File: src/rtl/ladybird_input_conditioner.sv
// Input conditioner for ladybird_gpio: synchronizer, per-bit debounce,
// and registered single-cycle rise/fall pulses on the debounced level.
module ladybird_input_conditioner #(
    parameter int                 N_INPUT         = 8,
    parameter int                 SYNC_STAGES     = 2,
    parameter int                 DEBOUNCE_CYCLES = 50000,
    parameter logic [N_INPUT-1:0] RESET_LEVEL     = '0
) (
    input  logic               clk,
    input  logic               rst,
    input  logic [N_INPUT-1:0] raw_i,
    output logic [N_INPUT-1:0] level_o,
    output logic [N_INPUT-1:0] rise_o,
    output logic [N_INPUT-1:0] fall_o
);

    localparam int CNT_W = $clog2(DEBOUNCE_CYCLES + 1);
    localparam logic [CNT_W-1:0] CNT_MAX = CNT_W'(DEBOUNCE_CYCLES - 1);
    localparam logic [CNT_W-1:0] CNT_ONE = CNT_W'(1);

    logic [N_INPUT-1:0] sync_q [SYNC_STAGES];
    logic [N_INPUT-1:0] synced;

    logic [N_INPUT-1:0] level_q, level_d;
    logic [N_INPUT-1:0] rise_q, rise_d;
    logic [N_INPUT-1:0] fall_q, fall_d;
    logic [CNT_W-1:0]   cnt_q [N_INPUT];
    logic [CNT_W-1:0]   cnt_d [N_INPUT];

    assign synced = sync_q[SYNC_STAGES-1];

    // cnt==0 is STABLE, cnt>0 is COUNTING; agreement or terminal count returns to STABLE
    always_comb begin
        level_d = level_q;
        rise_d  = '0;
        fall_d  = '0;
        for (int i = 0; i < N_INPUT; i++) begin
            cnt_d[i] = '0;
            if (synced[i] != level_q[i]) begin
                if (cnt_q[i] == CNT_MAX) begin
                    level_d[i] = synced[i];
                    rise_d[i]  = synced[i];
                    fall_d[i]  = !synced[i];
                end else begin
                    cnt_d[i] = cnt_q[i] + CNT_ONE;
                end
            end
        end
    end

    always_ff @(posedge clk) begin
        if (rst) begin
            for (int s = 0; s < SYNC_STAGES; s++) begin
                sync_q[s] <= RESET_LEVEL;
            end
            for (int i = 0; i < N_INPUT; i++) begin
                cnt_q[i] <= '0;
            end
            level_q <= RESET_LEVEL;
            rise_q  <= '0;
            fall_q  <= '0;
        end else begin
            sync_q[0] <= raw_i;
            for (int s = 1; s < SYNC_STAGES; s++) begin
                sync_q[s] <= sync_q[s-1];
            end
            for (int i = 0; i < N_INPUT; i++) begin
                cnt_q[i] <= cnt_d[i];
            end
            level_q <= level_d;
            rise_q  <= rise_d;
            fall_q  <= fall_d;
        end
    end

    assign level_o = level_q;
    assign rise_o  = rise_q;
    assign fall_o  = fall_q;

endmodule

File: config.mk
export PLATFORM = ihp-sg13g2
export DESIGN_NAME = ladybird_input_conditioner
export DESIGN_NICKNAME = d
export VERILOG_FILES = /design/src/rtl/ladybird_input_conditioner.sv
export SDC_FILE = /design/constraint.sdc
export NUM_CORES = 1
export LEC_CHECK = 0
export BUFFER_PORTS_ARGS = -buffer_cell sg13g2_buf_2
export CAP_MARGIN = 20
export CORE_ASPECT_RATIO = 0.5
export CORE_UTILIZATION = 55
export CTS_CLUSTER_DIAMETER = 50
export DETAILED_ROUTE_END_ITERATION = 10
export GPL_TIMING_DRIVEN = 0
export PLACE_DENSITY = 0.76
export SLEW_MARGIN = 20
export SYNTH_ARGS = -nofsm -noshare
export SYNTH_HDL_FRONTEND = slang
export SYNTH_SLANG_ARGS = --single-unit
File: constraint.sdc
create_clock -name clk -period 3.57 [get_ports clk]
set_clock_uncertainty 0.15 [all_clocks]
set_input_delay 0.5355 -clock clk [delete_from_list [all_inputs] [get_ports clk]]
set_output_delay 0.5355 -clock clk [all_outputs]
set_load 0.03 [all_outputs]
==> flow_summary.toml, run 1 <==
[cts]
tritoncts = "done"
cts_hold_buf = 0
cts_buffers = 49
cts_resized = 0
cts_setup_buffers = 0
path_clk_slew_ps = 30
clock_latency_ps = 360
cts_sinks = 168
cts_buffer_depth = 3
htree_levels = 5
clock-root-buffer = "buf_8"

[global_route]
grt_pass1_wl_mm = 36.9
grt_start_max_net_pins = 17
grt_overflow = 0
antenna_found_initial = 0
grt.total_usage_pct = 7.26
grt_pass1_vias = 6220

[die]
dieHeight_um = 152
die_w_um = 269
io_pins = 34
coreArea_mm2 = 0.0265
rows = 30
taps = 0
dieArea_mm2 = 0.0409
start_util_pct = 56.8

[route]
wl_metal3_mm = 8.88
wl_metal4_um = 397
wire_per_inst_um = 19.3
routedLengthmetal2_mm = 12.3
ant_nets = 0
drtIter0Drc = 308
drt-pass1-iter-count = 4
drc = 0
wl_mm = 21.6
viasPerCell = 5.41
vias = 6056

[yosys]
synth_seq_area_share_pct = 54.6
ys_warn_count = 1
synthTopCellsByArea = "dfrbpq_1 55%, xnor2_1 8.7%, nor2_1 6.7%, nand4_1 3.4%, xor2_1 2.9%"
synth_seq_cells = 168
syn_inst = 843
syn_area_mm2 = 0.0151
synth.distinct_cells = 30
syn_avg_cell_area_um2 = 17.9
synth_flop_cell = "dfrbpq_1"
yosys.area.top_type_share_pct = 54.6
yosysTopAreaCell = "dfrbpq_1"

[power]
peakVddDrop_mv = 3.53
p_leak_nw = 623
p_per_area_mw_per_mm2 = 250

[sta]
hold_ws_ps = 105
finalHoldViolations = 0
fmax_mhz = 528
finalSetupViolCount = 0
drv_slew = 0
rsz0062_at_grt = "no"
drv_fanout = 1
maxSlewHeadroom_pct = 87.6
tightest_slew_ps = 311
setup_tns_ps = 0
fin_crit_sh_pct = 53.0
setup_ws_ps = 1680
fin_crit_ps = 1890

[setup_path]
critPathCaptureType = "flip-flop"
required_ps = 3650
slowest_stage = "buf_1"
worst_setup_path_start_kind = "primary input"
timing_worst_setup_path_type = "primary input to flip-flop"
cp_data_arrival_time_ps = 1970
path_common_cell = "buf_1"
path_max_fanout = 8
r2r_cells = 10
max_stage_delay_ps = 260
crit_chain = "buf_2, buf_1, buf_1, buf_1, buf_1, buf_1, buf_1, nor2b_1"

[finish]
num_antenna_cells = 0
layout-drive-gt1-share_pct = 10.9
nFillCells = 1194
fin_cells = 1120
area_growth_pct = 21.3
finish.net_count = 1124
utilization_pct = 68.9

[job]
cap_violations = 0

[placement]
port_buffers = 33
dp.cells = 1063
dpl.hpwl_mm = 15.6
dp_slack_ps = 1190
globalplace.congestion = 0.443

[run_status]
status = "finished with violations"
violations = "max-fanout violations"

[worst_hold_path]
hp-class = "flip-flop to flip-flop"
hold_depth = 1
-- final cells by class --
type	count	area [um2]	share of cell area, %
Sequential cell	168	8230	45.0
Multi-Input combinational cell	581	5960	32.6
Clock buffer	49	1500	8.23
Tie cell	168	1220	6.67
Buffer	59	684	3.74
Timing Repair Buffer	53	445	2.43
Inverter	34	185	1.01
Clock inverter	8	43.5	0.238
-- critical path, delay by kind of cell --
kind / cells / cell delay (ps)
and+or+nand+nor: 1 / 110
buffers and inverters: 7 / 1310
-- layout by cell type, fill, tap and decap left out --
cell type    n
or3_1        3
buf_2       44
and4_1      17
nor2b_1     23
xnor2_1     90
nor3_1      32
dfrbpq_1   168
xor2_1      30
a21o_1       3
o21ai_1     19
buf_4        7
nand3_1     35
or4_1        9
tiehi      168
nor2b_2      1
buf_8       42
nand4_1     47
buf_16      17
nor2_1     139
nor4_2       1
nor4_1      36
or2_1        5
a21oi_1     16
nor2_2       9
nand2b_1    13
and2_1      18
or3_2        1
inv_1       42
nand2_1     34
buf_1       51
-- through the flow --
stage	total power [mW]	cell area, um2
floorplan	2.63	16300
global placement	2.64	16600
detailed placement	2.65	16700
CTS	4.60	18300
global route	4.70	18300
finish	4.58	18300
-- power by group --
group | internal (mW) | switching [mW] | total (mW)
sequential | 2.56 | 0.00446 | 2.57
clock | 1.33 | 0.615 | 1.95
combinational | 0.0201 | 0.0418 | 0.0620
total | 3.92 | 0.661 | 4.58
-- metal layers --
layer	global-route usage (%)	vias up	part of all wire (%)
Metal1	-	3343	-
Metal2	19.0	2628	57
Metal3	10.8	85	41
Metal4	0.0844	0	1.8
Metal5	0	-	0
-- sequential cells by signal, indices dropped and copies added (netlist names) --
register / count
cnt_q: 128
sync_q: 16
fall_o: 8
level_o: 8
rise_o: 8
-- worst paths after layout --
check / from / end / slack, ps
max: rst / sync_q[0][0] / 1680
min: sync_q[0][2] / sync_q[0][10] / 110
max reg2reg: cnt_q[0][48] / cnt_q[0][56] / 1890
min reg2reg: sync_q[0][2] / sync_q[0][10] / 110
-- cells in the mapped netlist (23+ instances only) --
cell type and number:
xnor2_1 90, dfrbpq_1 168, xor2_1 30, nor2_1 139
nand2_1 34, nand3_1 35, nor3_1 32, nor4_1 36
buf_1 31, nand4_1 47, nor2b_1 23, inv_1 34
-- cells by family after synthesis --
| kind of cell | Yosys count | share of synthesized area, % |
|---|---|---|
| XOR/XNOR | 120 | 11.6 |
| AND/OR/NAND/NOR | 423 | 25.6 |
| buffers and inverters | 93 | 5.77 |
| other | 1 | 0.0482 |
| AO/OA/AOI/OAI | 38 | 2.36 |
| flip-flops | 168 | 54.6 |
Note: power is estimated with default switching activity, not from simulation.
==> run 2, diff against run 1 <==
Settings changed: PLACE_DENSITY 0.76 to 0.79.
Clock period 3.57 ns to 1.55 ns, I/O delays scaled along.
==> flow_summary.toml, run 2 (same netlist as run 1, synthesis figures left out) <==
[cts]
path_clk_slew_ps = 30
cts_buffer_depth = 3
tritoncts = "done"
clock_latency_ps = 370
cts_buffers = 49
clock-root-buffer = "buf_8"
htree_levels = 5
cts_sinks = 168

[finish]
regArea_mm2 = 0.00823
multi_input_area_mm2 = 0.00599
largest_reg_flops = 128
design_area_mm2 = 0.0186
regMostFlops = "cnt_q"
nFillCells = 1167
num_antenna_cells = 0
area_growth_pct = 23.5
top_regs = "cnt_q (128), sync_q (16)"
layout-drive-gt1-share_pct = 12.6
layout_common_cells = "168 x tiehi, 166 x dfrbpq_1, 139 x nor2_1"
finish.net_count = 1145
fin_cells = 1141
final_common_cell = "tiehi"

[setup_path]
required_ps = 1640
reg2reg_slack_ps = 70
path_max_fanout = 8
max_stage_delay_ps = 200
path_common_cell = "buf_4"
timing_worst_setup_path_type = "flip-flop to flip-flop"
critPathCaptureType = "flip-flop"
r2r_cells = 10
r2r_end = "cnt_q[0][63]"
worst_setup_path_start_kind = "flip-flop"
slowest_stage = "or4_1"
cp_data_arrival_time_ps = 1570
crit_chain = "buf_4, nand4_1, buf_4, buf_4, or4_1, o21ai_1, buf_2, buf_8, buf_8, nor2_1"
rr_startpoint = "cnt_q[0][48]"

[sta]
fmax_mhz = 675
finalSetupViolCount = 0
tightest_slew_ps = 323
drv_fanout = 1
drv_slew = 0
fin_crit_ps = 1480
setup_ws_ps = 67.6
maxSlewHeadroom_pct = 87.1
fin_crit_sh_pct = 95.6
finalHoldViolations = 0

[route]
wl_mm = 23.0
drt-pass1-iter-count = 4
wire_per_inst_um = 20.2
vias = 6279
viasPerCell = 5.50
drc = 0
drtIter0Drc = 405
ant_nets = 0

[placement]
dp.cells = 1063
dpl.hpwl_mm = 16.2
port_buffers = 33
globalplace.congestion = 0.453
placed_area_mm2 = 0.0167
dp_slack_ps = -601

[global_route]
grt_start_max_net_pins = 17
grt_pass1_wl_mm = 39.1
grt_pass1_vias = 6483
grt.total_usage_pct = 7.75
antenna_found_initial = 0
grt_overflow = 0

[die]
rows = 30
io_pins = 34
die_w_um = 269
taps = 0
coreArea_mm2 = 0.0265
dieArea_mm2 = 0.0409
dieHeight_um = 152
start_util_pct = 56.8

[run_status]
violations = "max-fanout violations"
status = "finished with violations"

[worst_hold_path]
hp-class = "flip-flop to flip-flop"
hold_end = "sync_q[0][10]"
hold_depth = 1
hold_start = "sync_q[0][2]"

[power]
p_leak_nw = 609
peakVddDrop_mv = 8.96
p_per_area_mw_per_mm2 = 568
fin_total_pwr_mw = 10.6

[job]
cap_violations = 0
[run 2: cell types whose count changed in the layout (fill, tap and decap cells not counted)]
cell           delta
buf_1             -5
buf_2            +11
buf_4             +5
buf_8             +1
dfrbpq_1          -2
dfrbpq_2          +2
dlygate4sd3_1     +9
nor4_1            -3
nor4_2            +3
[run 2: worst max-delay path by stage]
stage	start	endpoint	slack (ps)
after detailed placement	rst	sync_q[0][13]	-600
after global placement	rst	sync_q[0][0]	-220
after floorplan	cnt_q[0][32]	cnt_q[0][45]	300
final	cnt_q[0][48]	cnt_q[0][63]	70
after global routing	cnt_q[1][16]	cnt_q[1][30]	-20
after CTS	cnt_q[0][32]	cnt_q[0][39]	3
[run 2: worst max-delay path, delay by kind of cell (launching register included)]
| kind | cells | cell delay (ps) |
|---|---|---|
| buffers and inverters | 6 | 560 |
| AO/OA/AOI/OAI | 1 | 120 |
| AND/OR/NAND/NOR | 3 | 360 |
| flip-flops | 1 | 170 |
[run 2: timing repair]
action	4_1_cts	5_1_grt
hold buffers	9	0
pin swaps	1	8
gates resized for setup	10	19
endpoints found under the setup margin	61	97
cloned	0	0
endpoints found under the hold margin	14	0
setup buffers	6	7
[run 2: final cells by class]
type / instances / share of cell area [%]
buffer: 58 / 3.63
inverter: 34 / 0.994
clock inverter: 8 / 0.234
timing repair buffer: 75 / 4.08
tie: 168 / 6.55
clock buffer: 49 / 8.08
sequential: 168 / 44.2
multi-input combinational: 581 / 32.2
[run 2: stage by stage]
stage	util [%]	hold WS, ps	setup TNS, ps
6_report	70.2	104	0
5_1_grt	70.2	110	-87.1
4_1_cts	69.7	100	0
3_5_place_dp	63.1	99.4	-15320
3_3_place_gp	62.5	97.6	-3190
2_1_floorplan	-	96.4	0
[run 2: metal layers]
layer,wire [um],GRT usage (%),part of all wire (%)
Metal2,13100,20.8,57
Metal3,8970,10.9,39
Metal4,914,0.401,4.0
Metal5,16,0,0.070
[run 2: power breakdown]
group	switching [mW]	total [mW]	internal, mW
Sequential	0.0109	5.91	5.90
Combinational	0.0993	0.162	0.0627
Clock	1.42	4.50	3.07
==> run 3, diff against run 2 <==
Settings changed: CAP_MARGIN 20 to default, PLACE_DENSITY 0.79 to 0.77.
Clock period 1.55 ns to 1.4 ns, I/O delays scaled along.
==> flow_summary.toml, run 3 (same netlist as run 1, synthesis figures left out) <==
[setup_path]
crit_chain = "nand4_1, buf_2, or4_1, o21ai_1, buf_4, buf_8, buf_16, nor2_2"
r2r_end = "cnt_q[1][32]"
required_ps = 1490
reg2reg_slack_ps = -20
path_max_fanout = 8
cp_data_arrival_time_ps = 1510
r2r_cells = 8
endpoint = "cnt_q[1][32]"
path_buf_inv = 4
timing_worst_setup_path_type = "flip-flop to flip-flop"
rr_startpoint = "cnt_q[1][35]"
critPathCaptureType = "flip-flop"
max_stage_delay_ps = 210
crit_family = "buffers and inverters"
path_depth = 8
cp-startpoint = "cnt_q[1][35]"
slowest_stage = "or4_1"
worst_setup_path_start_kind = "flip-flop"

[finish]
utilization_pct = 72.6
design_area_mm2 = 0.0193
final_common_cell = "tiehi"
largest_reg_flops = 128
layout-drive-gt1-share_pct = 17.4
num_antenna_cells = 0
layout_common_cells = "168 x tiehi, 147 x dfrbpq_1, 118 x nor2_1"
regMostFlops = "cnt_q"
top_regs = "cnt_q (128), sync_q (16)"
area_growth_pct = 27.8
finish.net_count = 1175

[die]
io_pins = 34
taps = 0
die_w_um = 269
dieHeight_um = 152
start_util_pct = 56.8
rows = 30
dieArea_mm2 = 0.0409
coreArea_mm2 = 0.0265

[placement]
port_buffers = 33
placed_area_mm2 = 0.0167
dpl.hpwl_mm = 15.8
globalplace.congestion = 0.447

[sta]
hold_ws_ps = 53.6
drv_slew = 0
finalHoldViolations = 0
rsz0062_at_grt = "yes"
fin_crit_ps = 1420
tightest_slew_ps = 280
maxSlewHeadroom_pct = 88.8
finalSetupViolCount = 8
drv_fanout = 1
setup_ws_ps = -17.9
fin_crit_sh_pct = 101
fmax_mhz = 705

[cts]
clock_latency_ps = 370
clock-root-buffer = "buf_8"
cts_buffers = 49
cts_buffer_depth = 3
tritoncts = "done"
htree_levels = 5
cts_sinks = 168
path_clk_slew_ps = 30

[route]
drtIter0Drc = 467
drc = 0
viasPerCell = 5.51
drt-pass1-iter-count = 4
wire_per_inst_um = 20.6
wl_mm = 24.1
vias = 6449
ant_nets = 0

[job]
cap_violations = 0

[global_route]
antenna_found_initial = 0
grt_start_max_net_pins = 17
grt_pass1_vias = 6345
grt.total_usage_pct = 7.70
grt_overflow = 0
grt_pass1_wl_mm = 38.6

[power]
p_leak_nw = 581
peakVddDrop_mv = 13.1
fin_total_pwr_mw = 11.7
p_per_area_mw_per_mm2 = 610

[run_status]
status = "finished with violations"
violations = "max-fanout violations, negative setup slack"

[worst_hold_path]
hp-class = "primary input to flip-flop"
[run 3: cell count changes in the layout (fill, tap and decap cells not counted), moves of 2 or more]
cell	delta
nor2_2	+21
nor3_1	-3
buf_4	-2
buf_8	+5
dfrbpq_2	+19
dfrbpq_1	-19
nor2_1	-21
nor4_2	+9
buf_1	+23
buf_16	+3
nor4_1	-9
nor3_2	+3
[run 3: through the flow]
step | std cells | TNS [ps] | worst slack, ps
floorplan | 1010 | 0 | 150
global placement | 1043 | -5420 | -355
detailed placement | 1063 | -25800 | -676
CTS | 1151 | -432 | -40.3
global route | 1171 | -815 | -56.9
finish | 1171 | -80.4 | -17.9
[run 3: report_power, final]
group	internal, mW	switching, mW
sequential	6.53	0.0116
combinational	0.0820	0.117
clock	3.40	1.59
[run 3: how the worst min path moves through the flow]
stage	slack, ps	end	start	cells past startpoint
3_5_place_dp	100	sync_q[0][12]	sync_q[0][4]	1
5_1_grt	50	fall_o[4]	rst	4
6_report	50	fall_o[4]	rst	4
4_1_cts	40	fall_o[4]	rst	4
3_3_place_gp	100	sync_q[0][11]	sync_q[0][3]	1
2_1_floorplan	100	sync_q[0][10]	sync_q[0][2]	1
[run 3: worst register-to-register path: stages, from the launching register on]
cell and delay, ps:
dfrbpq_2 190, nand4_1 170, buf_2 130, or4_1 210, o21ai_1 110, buf_4 140
buf_8 80, buf_16 70, nor2_2 30
[run 3: layer usage]
metal / vias up / global-route usage (%) / routed length (um)
Metal1: 3448 / - / -
Metal2: 2838 / 20.4 / 13700
Metal3: 163 / 11.3 / 9590
Metal4: 0 / 0.127 / 843
Metal5: - / 0 / 0
[run 3: what timing repair did]
| action | CTS | global route |
|---|---|---|
| pin swaps | 12 | 40 |
| gates cloned | 0 | 0 |
| gates resized for setup | 42 | 66 |
| setup buffers | 24 | 29 |
| setup endpoints to repair | 105 | 101 |
| hold buffers | 9 | 0 |
| endpoints found under the hold margin | 15 | 0 |
[run 3: layout make-up]
class                      instances  area (um2)
tie                              168        1220
sequential                       168        8270
buffer                            50         595
clock buffer                      49        1500
multi-input combinational        581        6200
inverter                          34         185
timing repair buffer             113        1240
fill                            1117        7260
clock inverter                     8        43.5
